`src/rtl/branch_feedback_queue.sv`:
```
// -----------------------------------------------------------------------------
// branch_feedback_queue
//
// Holds the branch predictions that fetch has made and not yet resolved, in
// program order. When the oldest branch resolves, its stored prediction is
// paired with the actual outcome. That pair is registered and handed back to
// the predictor's feedback port as a single-cycle pulse.
//
// A mispredicted resolve squashes every younger entry, because those entries
// came from the wrong path. An external flush also squashes every entry.
//
// Parameters
//   DEPTH       in-flight entries (power of two, 2..16)
//   ADDR_WIDTH  PC width
//
// Ports
//   clk, rst                       clock, async active-high reset
//   i_push_valid / o_push_ready    record a prediction (pc + three predictions)
//   i_push_pc, i_push_prediction*  final / local / global predictions
//   i_resolve_valid, _outcome      the oldest branch resolved, with its outcome
//   i_flush                        discard all entries
//   o_fb_*                         registered feedback, valid for one cycle
//   o_mispredict                   feedback entry was mispredicted
//   o_count                        occupancy
//   o_underflow                    sticky: a resolve arrived while empty
// -----------------------------------------------------------------------------
module branch_feedback_queue #(
   parameter int DEPTH      = 4,
   parameter int ADDR_WIDTH = 32
) (
   input  logic                         clk,
   input  logic                         rst,
   input  logic                         i_push_valid,
   output logic                         o_push_ready,
   input  logic [ADDR_WIDTH-1:0]        i_push_pc,
   input  logic                         i_push_prediction,
   input  logic                         i_push_prediction1,
   input  logic                         i_push_prediction2,
   input  logic                         i_resolve_valid,
   input  logic                         i_resolve_outcome,
   input  logic                         i_flush,
   output logic                         o_fb_valid,
   output logic [ADDR_WIDTH-1:0]        o_fb_pc,
   output logic                         o_fb_prediction,
   output logic                         o_fb_outcome,
   output logic                         o_fb_prediction1,
   output logic                         o_fb_prediction2,
   output logic                         o_mispredict,
   output logic [$clog2(DEPTH+1)-1:0]   o_count,
   output logic                         o_underflow
);

   localparam int PTR_W = $clog2(DEPTH);
   localparam int CNT_W = $clog2(DEPTH+1);

   typedef struct packed {
      logic [ADDR_WIDTH-1:0] pc;
      logic                  pred;
      logic                  pred1;
      logic                  pred2;
   } entry_t;

   // Entry storage is not reset. The occupancy count alone decides which
   // slots hold live entries.
   entry_t mem_q [DEPTH];

   logic [PTR_W-1:0]      rd_ptr_q, rd_ptr_d;
   logic [PTR_W-1:0]      wr_ptr_q, wr_ptr_d;
   logic [CNT_W-1:0]      count_q, count_d;
   logic                  fb_valid_q, fb_valid_d;
   logic [ADDR_WIDTH-1:0] fb_pc_q, fb_pc_d;
   logic                  fb_pred_q, fb_pred_d;
   logic                  fb_pred1_q, fb_pred1_d;
   logic                  fb_pred2_q, fb_pred2_d;
   logic                  fb_outcome_q, fb_outcome_d;
   logic                  mispredict_q, mispredict_d;
   logic                  underflow_q, underflow_d;

   entry_t head;
   entry_t push_entry;
   logic   push_ready;
   logic   do_resolve;
   logic   head_mispred;
   logic   squash;
   logic   push_ok;

   // Ready comes from registered occupancy only. A full queue stays not-ready
   // even while it is resolving, so there is no comb path from resolve to ready.
   assign push_ready   = (count_q != CNT_W'(DEPTH));
   assign head         = mem_q[rd_ptr_q];
   assign push_entry   = '{pc: i_push_pc, pred: i_push_prediction,
                           pred1: i_push_prediction1, pred2: i_push_prediction2};
   assign do_resolve   = i_resolve_valid && (count_q != '0);
   assign head_mispred = head.pred != i_resolve_outcome;

   // On a wrong-path squash, a push in the same cycle is also wrong-path.
   assign squash       = i_flush || (do_resolve && head_mispred);
   assign push_ok      = i_push_valid && push_ready && !squash;

   always_comb begin
      rd_ptr_d     = rd_ptr_q;
      wr_ptr_d     = wr_ptr_q;
      count_d      = count_q;
      fb_valid_d   = do_resolve;
      fb_pc_d      = fb_pc_q;
      fb_pred_d    = fb_pred_q;
      fb_pred1_d   = fb_pred1_q;
      fb_pred2_d   = fb_pred2_q;
      fb_outcome_d = fb_outcome_q;
      mispredict_d = do_resolve && head_mispred;
      underflow_d  = underflow_q || (i_resolve_valid && (count_q == '0));

      // Feedback data is loaded only on a real resolve, so it holds between pulses.
      if (do_resolve) begin
         fb_pc_d      = head.pc;
         fb_pred_d    = head.pred;
         fb_pred1_d   = head.pred1;
         fb_pred2_d   = head.pred2;
         fb_outcome_d = i_resolve_outcome;
      end

      if (squash) begin
         // Empty the queue by aligning the read pointer with the write pointer.
         // The squashed push never advances the write pointer.
         count_d  = '0;
         rd_ptr_d = wr_ptr_q;
      end else begin
         if (do_resolve) rd_ptr_d = rd_ptr_q + PTR_W'(1);
         if (push_ok)    wr_ptr_d = wr_ptr_q + PTR_W'(1);
         case ({push_ok, do_resolve})
            2'b10:   count_d = count_q + CNT_W'(1);
            2'b01:   count_d = count_q - CNT_W'(1);
            default: count_d = count_q;
         endcase
      end
   end

   always_ff @(posedge clk or posedge rst) begin
      if (rst) begin
         rd_ptr_q     <= '0;
         wr_ptr_q     <= '0;
         count_q      <= '0;
         fb_valid_q   <= 1'b0;
         fb_pc_q      <= '0;
         fb_pred_q    <= 1'b0;
         fb_pred1_q   <= 1'b0;
         fb_pred2_q   <= 1'b0;
         fb_outcome_q <= 1'b0;
         mispredict_q <= 1'b0;
         underflow_q  <= 1'b0;
      end else begin
         rd_ptr_q     <= rd_ptr_d;
         wr_ptr_q     <= wr_ptr_d;
         count_q      <= count_d;
         fb_valid_q   <= fb_valid_d;
         fb_pc_q      <= fb_pc_d;
         fb_pred_q    <= fb_pred_d;
         fb_pred1_q   <= fb_pred1_d;
         fb_pred2_q   <= fb_pred2_d;
         fb_outcome_q <= fb_outcome_d;
         mispredict_q <= mispredict_d;
         underflow_q  <= underflow_d;
      end
   end

   always_ff @(posedge clk) begin
      if (push_ok) mem_q[wr_ptr_q] <= push_entry;
   end

   assign o_push_ready     = push_ready;
   assign o_count          = count_q;
   assign o_fb_valid       = fb_valid_q;
   assign o_fb_pc          = fb_pc_q;
   assign o_fb_prediction  = fb_pred_q;
   assign o_fb_prediction1 = fb_pred1_q;
   assign o_fb_prediction2 = fb_pred2_q;
   assign o_fb_outcome     = fb_outcome_q;
   assign o_mispredict     = mispredict_q;
   assign o_underflow      = underflow_q;

endmodule
```
`config.mk`:
```
export PLATFORM = asap7
export DESIGN_NAME = branch_feedback_queue
export DESIGN_NICKNAME = d
export VERILOG_FILES = /design/src/rtl/branch_feedback_queue.sv
export SDC_FILE = /design/constraint.sdc
export NUM_CORES = 1
export LEC_CHECK = 0
export ABC_AREA = 1
export BUFFER_PORTS_ARGS = -buffer_cell BUFx2_ASAP7_75t_R
export CORE_UTILIZATION = 60
export CORNER = TC
export CTS_CLUSTER_DIAMETER = 30
export DETAILED_ROUTE_END_ITERATION = 7
export MAX_ROUTING_LAYER = M5
export PLACE_DENSITY = 0.81
export SLEW_MARGIN = 0
export SYNTH_ARGS = -nofsm -noshare
export SYNTH_HDL_FRONTEND = slang
export SYNTH_SLANG_ARGS = --single-unit
```
`constraint.sdc`:
```
# times in ps, capacitances in fF
create_clock -name clk -period 460 [get_ports clk]
set_input_delay 23 -clock clk [delete_from_list [all_inputs] [get_ports clk]]
set_output_delay 23 -clock clk [all_outputs]
set_load 5 [all_outputs]
```
==> qor.yml, run 1 <==
sta:
  finalCriticalPeriod_ps: 395
  slew_headroom_pct: 31.7
  setup_viol: 0
  fmax_mhz: 2530
  finClkSkew_ps: 5.68
  slew_viol_final: 0
  finalSetupTns_ps: 0
  tightest_slew_ps: 219
  rsz0062_at_grt: "false"
  period_share_pct: 85.8
  hold_viol: 0
  holdWs_ps: 3.91
  fin_ws_ps: 65.4
finish:
  fillers: 1086
  nets: 1234
  n_antenna_cell: 0
  drive_gt1_share_pct: 33.8
  stdcell_area_um2: 145
  layout_common_cells: "218 x INVx1, 176 x OA21x2, 166 x BUFx2, 140 x DFFHQNx1, 105 x AO21x1"
  area_delta_synth_final_pct: 15.0
  mostFrequentLayoutCell: "INVx1"
yosys:
  synth_cell_type_count: 24
  syn-cell-area_um2: 126
  synth_ff_type: "DFFHQNx1"
  yosys_warnings: 1
  synthCells: 1005
  synth_area_leaders: "DFFHQNx1 32%, OA21x2 14%, DFFASRHQNx1 14%"
  ys_ff_latch: 186
  avgSynthCellArea_um2: 0.126
  yosysSeqAreaShare_pct: 46.1
  synth_top_area_share_pct: 32.3
  synth.largest_area_cell: "DFFHQNx1"
  async_flop_share_pct: 24.7
detailed_routing:
  drtPass1Iterations: 4
  drt_iter0_drc: 135
  postRouteWirelength_mm: 2.12
  wl_m4_um: 159
  avgViaCountPerCell: 6.38
  routedWlPerCell_um: 1.61
  m3WireLength_mm: 1.05
  num_vias: 8366
  wl_m2_um: 839
  drc_errors: 0
  antenna_left: 0
worst_setup_path:
  critPathRequiredTime_ps: 537
  cp_top_family: "simple AND/OR/NAND/NOR gates"
  path_buf_inv: 1
  cp-startpoint: "o_count[0]"
  ff2ff_setup_slack_ps: 65
  r2r-start: "o_count[0]"
  cpMaxStageDelayCell: "DFFASRHQNx1"
  critPathCaptureType: "register"
  start_kind: "register"
  path_class: "register to register"
  arrival_ps: 472
  r2r_cells: 11
  cp_cell_sequence: "AND2x4, AOI21x1, OAI21x1, NAND2x1, AOI21x1, NAND2x2, NOR2x2, NAND2x2, BUFx6f, NOR2x1, AO21x1"
  cp_max_fo: 32
  r2r_end: "mem_q[3][33]"
  cpPeakStageDelay_ps: 77
global_route:
  grt_pass1_vias: 7805
  grt_max_degree: 55
  grt_overflow: 0
  track_usage_pct: 12.9
  grt_pass1_wl_mm: 3.52
placement:
  portBuffers: 83
  place_congestion: 0.574
  hpwlAfterDp_mm: 1.34
  dpl_cell_area_um2: 134
  pre_cts_ws_ps: 71.5
clock_tree:
  cts_resized: 0
  clkSinkCount: 186
  htreeDepth: 4
  cts-root-buf: "BUFx4"
  postCtsSetupRepairBufs: 0
  clockBufferDepth: 2
  clk_pin_slew_ps: 17
  cts_tree: "built"
  worstSkewPairLatency_ps: 85
  cts_buffers: 17
die:
  rows: 53
  dieArea_um2: 272
  start_util_pct: 61.0
  die_w_um: 16.5
  core_area_um2: 207
  ios: 84
  die_y_um: 16.5
pwr:
  p_leak_nw: 117
  ir_worst_vdd_v: 0.00498
  p_total_w: 0.00247
  power_per_cell_area_nw_per_um2: 17000
worst_hold_path:
  hp-class: "primary input to register"
  hold_end: "mem_q[0][8]"
  hp-start: "i_push_pc[5]"
  hold_depth: 5
run:
  cap_violations: 0
run_status:
  status: "complete, no violations"
==> cells by family after synthesis <==
family | synth area share (%)
buffers and inverters | 12.2
other | 0.0346
AOI/OAI and AO/OA | 29.2
xor gates and xnor gates | 0.508
DFF | 46.1
and+or+nand+nor | 11.9
==> where the power goes <==
part / leakage (nW) / total [W] / internal, W / switching [W]
combinational: 69.6 / 0.00115 / 0.000539 / 0.000611
sequential: 39.7 / 0.000928 / 0.000854 / 0.0000745
clock: 7.71 / 0.000393 / 0.000209 / 0.000184
==> per-layer routing <==
metal,share of wire (%),global-route usage [%]
M7,0,-
M6,0,-
M5,3.1,2.95
M4,7.5,2.27
M3,50,20.8
M2,40,22.4
==> final cells by class <==
class | instances | area [µm²] | share of cell area (%)
Sequential cell | 186 | 58.3 | 40.1
Clock buffer | 22 | 4.40 | 3.03
Multi-Input combinational cell | 537 | 52.5 | 36.2
Tap cell | 106 | 3.09 | 2.13
Tie cell | 46 | 2.01 | 1.39
Inverter | 222 | 9.78 | 6.73
Clock inverter | 10 | 1.15 | 0.793
Timing Repair Buffer | 183 | 14.0 | 9.65
==> per-stage QoR <==
| step | instances | utilization (%) |
|---|---|---|
| 5_1_grt | 1312 | 70.1 |
| 2_1_floorplan | 1050 | - |
| 3_3_place_gp | 1198 | 64.6 |
| 6_report | 1312 | 70.1 |
| 4_1_cts | 1309 | 70.0 |
| 3_5_place_dp | 1198 | 64.6 |
==> registers in the layout, summed over array words and instances (netlist names) <==
| signal | cells |
|---|---|
| o_fb_valid | 1 |
| o_mispredict | 1 |
| o_fb_outcome | 1 |
| o_fb_prediction1 | 1 |
| o_underflow | 1 |
| o_fb_prediction | 1 |
| wr_ptr_q | 2 |
| o_count | 3 |
| o_fb_prediction2 | 1 |
| o_fb_pc | 32 |
| mem_q | 140 |
| rd_ptr_q | 2 |
==> cells in the mapped netlist (2+ instances only) <==
cell,n
BUFx3,9
BUFx6f,17
XOR2x2,2
OA21x2,176
NAND2x1,77
BUFx2,33
XNOR2x2,2
AOI21x1,6
NOR2x1,78
NAND2x2,3
INVx1,220
OR3x1,4
AND2x2,3
OAI21x1,77
DFFASRHQNx1,46
DFFHQNx1,140
AO21x1,105
==> worst reg2reg max path, stage delays in order, from the launching register on <==
cell         delay (ps)
DFFASRHQNx1          77
AND2x4               35
AOI21x1              29
OAI21x1              23
NAND2x1              19
AOI21x1              18
NAND2x2              22
NOR2x2               22
NAND2x2              46
BUFx6f               50
NOR2x1               24
AO21x1               24
==> repair_timing <==
action	4_1_cts	5_1_grt
setup endpoints to repair	0	0
hold buffers	79	3
endpoints found under the hold margin	196	3
==> worst max-delay path by stage <==
stage                         to  depth (start not counted)  slack (ps)
floorplan            mem_q[1][2]                         10          93
global placement     mem_q[1][9]                         11          76
detailed placement  mem_q[1][13]                         11          71
CTS                 mem_q[3][33]                         11          67
global route        mem_q[1][10]                         11          46
finish              mem_q[3][33]                         11          65
Power figures use the tool's default switching activity.
==> run 2: changes to the inputs <==
--- a/config.mk
+++ b/config.mk
@@ -5,7 +5,6 @@
 export SDC_FILE = /design/constraint.sdc
 export NUM_CORES = 1
 export LEC_CHECK = 0
-export ABC_AREA = 1
 export BUFFER_PORTS_ARGS = -buffer_cell BUFx2_ASAP7_75t_R
 export CORE_UTILIZATION = 60
 export CORNER = TC
==> qor.yml, run 2 <==
run_status:
  status: "complete, no violations"
sta:
  rsz0062_at_grt: "false"
  slew_viol_final: 0  # unchanged
  period_share_pct: 83.2  # -2.5 points
  holdWs_ps: 3.22  # -0.693 ps
  hold_viol: 0  # unchanged
  setup_viol: 0  # unchanged
  finalCriticalPeriod_ps: 383  # -11.7 ps
  finClkSkew_ps: 7.46  # +1.78 ps
  tightest_slew_ps: 270  # +51.4 ps
  fmax_mhz: 2610  # +3.1%
  slew_headroom_pct: 15.6  # -16 points
  finalSetupTns_ps: 0  # unchanged
global_route:
  grt_use_m2_pct: 27.7  # +5.3 points
  grt_pass1_vias: 8557  # +9.6%
  use_m3_pct: 25.4  # +4.6 points
  busiest_layer: "M2"
  grt_pass1_wl_mm: 4.19  # +19%
  grt_overflow: 0  # unchanged
  use_m4_pct: 2.64  # +0.37 points
  grt_max_degree: 108  # +96%
  track_usage_pct: 15.7  # +2.8 points
finish:
  drive_gt1_share_pct: 32.8  # -1.1 points
  largest_register_ffs: 140  # unchanged
  n_antenna_cell: 0  # unchanged
  mostFrequentLayoutCell: "INVx1"
  nets: 1221  # -1.1%
  final_util_pct: 70.1  # -0.084 points
  layout_common_cells: "189 x INVx1, 183 x BUFx2, 140 x DFFHQNx1, 109 x AO21x1, 76 x AND3x1"
  largest-register: "mem_q"
  area_delta_synth_final_pct: 15.0  # about the same
  fillers: 1045  # -3.8%
worst_setup_path:
  cp_max_fo: 49  # +53%
  cpPeakStageDelay_ps: 81  # +4 ps
  critPathRequiredTime_ps: 531  # -7 ps
  start_kind: "register"
  critPathCaptureType: "register"
  ff2ff_setup_slack_ps: 77  # +12 ps
  arrival_ps: 453  # -19 ps
  cpMaxStageDelayCell: "DFFASRHQNx1"
  cp_top_family: "simple AND/OR/NAND/NOR gates"
  path_buf_inv: 1  # unchanged
  cp_cell_sequence: "NAND2x1, OA21x2, AND2x2, AND4x1, BUFx3, AND3x1, AO21x1"
  path_class: "register to register"
  r2r_end: "mem_q[0][27]"
  r2r-start: "o_count[0]"
  r2r_cells: 7  # -4
pwr:
  power.share.clock_pct: 17.0  # +1.1 points
  p_sw_w: 0.000909  # +4.6%
  p_total_w: 0.00257  # +3.9%
  ir_worst_vdd_v: 0.00531  # +6.7%
  swShare_pct: 35.4  # +0.25 points
  power_per_cell_area_nw_per_um2: 17700  # +4.0%
  pwr-share-comb_pct: 44.1  # -2.4 points
  intPower_w: 0.00166  # +3.5%
  p_leak_nw: 115  # -2.0%
  pwr-share-seq_pct: 38.9  # +1.3 points
yosys:
  synthCells: 1003  # -0.20%
  avgSynthCellArea_um2: 0.126  # about the same
  yosys_warnings: 1  # unchanged
  synth_area_leaders: "DFFHQNx1 32%, DFFASRHQNx1 14%, AO21x1 7.6%"
  synth.largest_area_cell: "DFFHQNx1"
  synth_most_common_cell: "INVx1"
  syn-cell-area_um2: 126  # -0.11%
  yosysSeqAreaShare_pct: 46.2  # +0.053 points
  synth_cell_type_count: 28  # +17%
  async_flop_share_pct: 24.7  # unchanged
  synth_common_cells: "192 x INVx1, 140 x DFFHQNx1, 109 x AO21x1, 76 x AND3x1"
  ys_ff_latch: 186  # unchanged
  synth_top_area_share_pct: 32.4  # +0.037 points
  synth_ff_type: "DFFHQNx1"
worst_hold_path:
  hp-class: "primary input to register"
  hold_end: "mem_q[3][25]"
  hold_depth: 4  # -1
  hp-start: "i_push_pc[22]"
clock_tree:
  htreeDepth: 4  # unchanged
  clk_pin_slew_ps: 19  # +2 ps
  worstSkewPairLatency_ps: 87  # +2 ps
  clkSinkCount: 186  # unchanged
  cts_buffers: 17  # unchanged
  cts-root-buf: "BUFx4"
  postCtsSetupRepairBufs: 0  # unchanged
  cts_tree: "built"
  clockBufferDepth: 2  # unchanged
die:
  ios: 84  # unchanged
  core_area_um2: 207  # unchanged
  dieArea_um2: 272  # -0.11%
  rows: 53  # unchanged
  start_util_pct: 60.9  # -0.070 points
  die_y_um: 16.5  # about the same
  die_w_um: 16.5  # about the same
placement:
  portBuffers: 83  # unchanged
  hpwlAfterDp_mm: 1.45  # +8.4%
  place_congestion: 0.594  # +3.5%
run:
  cap_violations: 0  # unchanged
detailed_routing:
  num_vias: 9563  # +14%
  antenna_left: 0  # unchanged
  postRouteWirelength_mm: 2.68  # +27%
  drc_errors: 0  # unchanged
  avgViaCountPerCell: 7.36  # +15%
  drt_iter0_drc: 272  # +100%
  drtPass1Iterations: 4  # unchanged
  routedWlPerCell_um: 2.07  # +28%
## run 2: cell types whose count changed after synthesis, moves of 7 or more
| cell | previous run | this run |
|---|---|---|
| NOR2x1 | 78 | 2 |
| OR4x1 | 0 | 37 |
| BUFx3 | 9 | 2 |
| BUFx2 | 33 | 66 |
| BUFx6f | 17 | 6 |
| BUFx4f | 0 | 10 |
| OR3x1 | 4 | 40 |
| OA21x2 | 176 | 73 |
| OAI21x1 | 77 | 2 |
| AND4x1 | 0 | 38 |
| AND3x1 | 1 | 76 |
| INVx1 | 220 | 192 |
| OA211x2 | 0 | 71 |
## run 2: power groups by stage
stage	clock network, W	registers (W)	logic, W
floorplan	0	0.00100	0.000991
global placement	0	0.00101	0.00109
detailed placement	0	0.00102	0.00110
CTS	0.000435	0.000999	0.00112
global route	0.000450	0.00101	0.00118
finish	0.000436	0.000999	0.00113
## run 2: final cells by class
cell class              instances  area [µm²]  share of cell area, %
clock buffers                  27        5.58                   3.85
clock inverters                 5       0.642                  0.442
inverters                     192        8.44                   5.82
multi-input cells             540        52.4                   36.1
flip-flops and latches        186        58.3                   40.2
well taps                     106        3.09                   2.13
tie cells                      46        2.01                   1.39
repair buffers                197        14.7                   10.1
## run 2: cells by family after synthesis
kind of cell / after synthesis / share of synthesized area, %
buffers and inverters: 276 / 12.2
and+or+nand+nor: 278 / 20.5
xor gates and xnor gates: 4 / 0.509
other: 1 / 0.0347
AOI/OAI and AO/OA: 258 / 20.5
DFF: 186 / 46.2
## run 2: layer usage
metal | up-vias | wire, µm
M2 | 5156 | 955
M6 | 0 | 0
M4 | 90 | 287
M7 | - | 0
M3 | 666 | 1360
M5 | 0 | 77
M1 | 3651 | -
## run 2: worst max path at each step
stage          cells past startpoint  slack [ps]         from      endpoint
2_1_floorplan                      8         124  rd_ptr_q[1]  mem_q[2][10]
5_1_grt                            7          69  rd_ptr_q[0]  mem_q[2][27]
6_report                           7          77   o_count[0]  mem_q[0][27]
3_5_place_dp                       7          87  rd_ptr_q[0]  mem_q[0][11]
4_1_cts                            7          89   o_count[0]  mem_q[0][11]
3_3_place_gp                       7          94  rd_ptr_q[0]   mem_q[0][9]
## run 2: tightest hold or removal path, delay by kind of cell
kind	cells	cell delay, ps
compound gates	1	17
simple gates	1	15
buf+inv	2	31
## run 2: timing repair
action,4_1_cts,5_1_grt
endpoints found under the hold margin,194,11
resized for setup,0,0
hold buffers,87,11
## run 2: stage by stage
| stage | setup slack (ps) | std cells | cell area, µm² |
|---|---|---|---|
| global route | 69.2 | 1299 | 145 |
| global placement | 94.0 | 1169 | 132 |
| floorplan | 124 | 1048 | 128 |
| detailed placement | 87.4 | 1169 | 132 |
| CTS | 88.5 | 1288 | 144 |
| finish | 77.1 | 1299 | 145 |
==> run 3: changes to the inputs <==
==> constraint.sdc (replaced) <==
# times in ps, capacitances in fF
create_clock -name clk -period 391 [get_ports clk]
set_input_delay 19.55 -clock clk [delete_from_list [all_inputs] [get_ports clk]]
set_output_delay 19.55 -clock clk [all_outputs]
set_load 5 [all_outputs]
==> qor.yml, run 3 (synthesis results as in run 2) <==
run:
  cap_violations: 0  # unchanged
worst_setup_path:
  cp_max_fo: 32  # -35%
  path_class: "register to register"
  r2r_end: "mem_q[2][17]"
  path_buf_inv: 1  # unchanged
  r2r_cells: 7  # unchanged
  critPathRequiredTime_ps: 468  # -62 ps
  cp_top_family: "simple AND/OR/NAND/NOR gates"
  cpPeakStageDelay_ps: 82  # about the same
  cp_cell_sequence: "NAND3x1, NAND2x1, OR4x2, AND4x1, BUFx3, AND3x1, AO21x1"
  critPathCaptureType: "register"
  cpMaxStageDelayCell: "DFFASRHQNx1"
  ff2ff_setup_slack_ps: 24  # -53 ps
  arrival_ps: 444  # -9 ps
  start_kind: "register"
  r2r-start: "o_count[0]"
run_status:
  status: "finished with violations"
  failed_checks: "negative hold slack"
detailed_routing:
  drc_errors: 0  # unchanged
  wl_m4_um: 312  # +8.7%
  drtPass1Iterations: 4  # unchanged
  avgViaCountPerCell: 7.32  # -0.57%
  routed.top_layer: "M5"
  wl_m2_um: 947  # -0.84%
  routedWlPerCell_um: 2.06  # -0.53%
  antenna_left: 0  # unchanged
  postRouteWirelength_mm: 2.72  # +1.2%
  num_vias: 9677  # +1.2%
  m3WireLength_mm: 1.38  # +1.5%
  drt_iter0_drc: 227  # -17%
pwr:
  power_per_cell_area_nw_per_um2: 20600  # +17%
  ir_worst_vdd_v: 0.00691  # +30%
  p_leak_nw: 117  # +2.3%
clock_tree:
  cts_resized: 0  # unchanged
  cts-root-buf: "BUFx4"
  clockBufferDepth: 2  # unchanged
  cts_tree: "built"
  clk_pin_slew_ps: 17  # -2 ps
  worstSkewPairLatency_ps: 86  # about the same
  postCtsSetupRepairBufs: 0  # unchanged
  clkSinkCount: 186  # unchanged
  cts_buffers: 17  # unchanged
  htreeDepth: 4  # unchanged
  postCtsHoldBufs: 110  # +26%
finish:
  area_delta_synth_final_pct: 16.5
  fillers: 1101  # +5.4%
  fin_cells: 1322  # +1.8%
  largest_register_ffs: 140  # unchanged
  largest-register: "mem_q"
  final_util_pct: 71.0  # +0.90 points
  drive_gt1_share_pct: 34.0  # +1.3 points
  n_antenna_cell: 0  # unchanged
  mostFrequentLayoutCell: "BUFx2"
  nets: 1245  # +2.0%
  layout_common_cells: "197 x BUFx2, 189 x INVx1, 140 x DFFHQNx1, 109 x AO21x1, 76 x AND3x1"
sta:
  finalCriticalPeriod_ps: 367  # -16.0 ps
  finalSetupTns_ps: 0  # unchanged
  period_share_pct: 93.8  # +11 points
  tightest_slew_ps: 276  # +6.28 ps
  setup_viol: 0  # unchanged
  fmax_mhz: 2730  # +4.4%
  holdWs_ps: -0.484  # -3.70 ps
  rsz0062_at_grt: "false"
  finClkSkew_ps: 6.97  # -0.492 ps
  slew_viol_final: 0  # unchanged
  slew_headroom_pct: 13.7  # -2.0 points
  hold_viol: 3  # +3
global_route:
  grt_pass1_vias: 8790  # +2.7%
  track_usage_pct: 16.0  # +0.30 points
  grt_pass1_wl_mm: 4.29  # +2.4%
  grt_overflow: 0  # unchanged
  grt_max_degree: 142  # +31%
die:
  dieArea_um2: 272  # unchanged
  ios: 84  # unchanged
  core_area_um2: 207  # unchanged
  start_util_pct: 60.9  # unchanged
  die_w_um: 16.5  # unchanged
  rows: 53  # unchanged
  die_y_um: 16.5  # unchanged
placement:
  portBuffers: 83  # unchanged
  hpwlAfterDp_mm: 1.52  # +4.9%
  place_congestion: 0.586  # -1.3%
  dp_cells: 1179  # +0.86%
worst_hold_path:
  hp-class: "primary input to asynchronous set/reset pin"
run 3: cell types whose count changed in the layout (fill, tap and decap cells not counted), sizes merged:
cell and delta:
BUF +23
run 3: how the worst max path moves through the flow:
stage	start	endpoint	slack (ps)	depth (start not counted)
6_report	o_count[0]	mem_q[2][17]	24	7
5_1_grt	o_count[0]	mem_q[2][17]	18	7
4_1_cts	o_count[0]	mem_q[0][6]	30	7
3_5_place_dp	o_count[0]	mem_q[0][8]	37	7
3_3_place_gp	rd_ptr_q[0]	mem_q[0][12]	44	7
2_1_floorplan	rd_ptr_q[1]	mem_q[2][10]	55	8
run 3: per-stage QoR:
step | area [µm²] | hold WS [ps] | power [W] | setup WS [ps]
after floorplan | 128 | 26.3 | 0.00234 | 55.4
after detailed placement | 133 | 54.4 | 0.00251 | 36.6
final | 147 | -0.484 | 0.00303 | 24.1
after global placement | 133 | 54.1 | 0.00249 | 44.5
after CTS | 147 | 0.421 | 0.00302 | 30.2
after global routing | 147 | 0.0428 | 0.00312 | 18.3
run 3: final cells by class:
class	count	area, µm²	area share, %
Clock buffer	26	5.55	3.78
Tap cell	106	3.09	2.10
Multi-Input combinational cell	540	52.4	35.7
Timing Repair Buffer	221	16.5	11.3
Inverter	192	8.44	5.74
Clock inverter	5	0.642	0.437
Tie cell	46	2.01	1.37
Sequential cell	186	58.3	39.6
run 3: worst register-to-register path: cells and delay by family, from the launching register on:
family | cells | stage delay, ps
DFF | 1 | 82
buffers and inverters | 1 | 53
and+or+nand+nor | 5 | 202
AOI/OAI and AO/OA | 1 | 22
run 3: power by group:
group / total (W) / switching (W) / leakage [nW] / internal [W]
Combinational: 0.00134 / 0.000731 / 67.9 / 0.000613
Clock: 0.000511 / 0.000209 / 8.87 / 0.000303
Sequential: 0.00117 / 0.000128 / 40.4 / 0.00105
run 3: per-layer routing:
layer	vias to the layer above	global-route usage (%)
M7	-	-
M6	0	-
M5	0	2.98
M4	81	2.23
M3	722	26.3
M2	5176	28.2
M1	3698	-
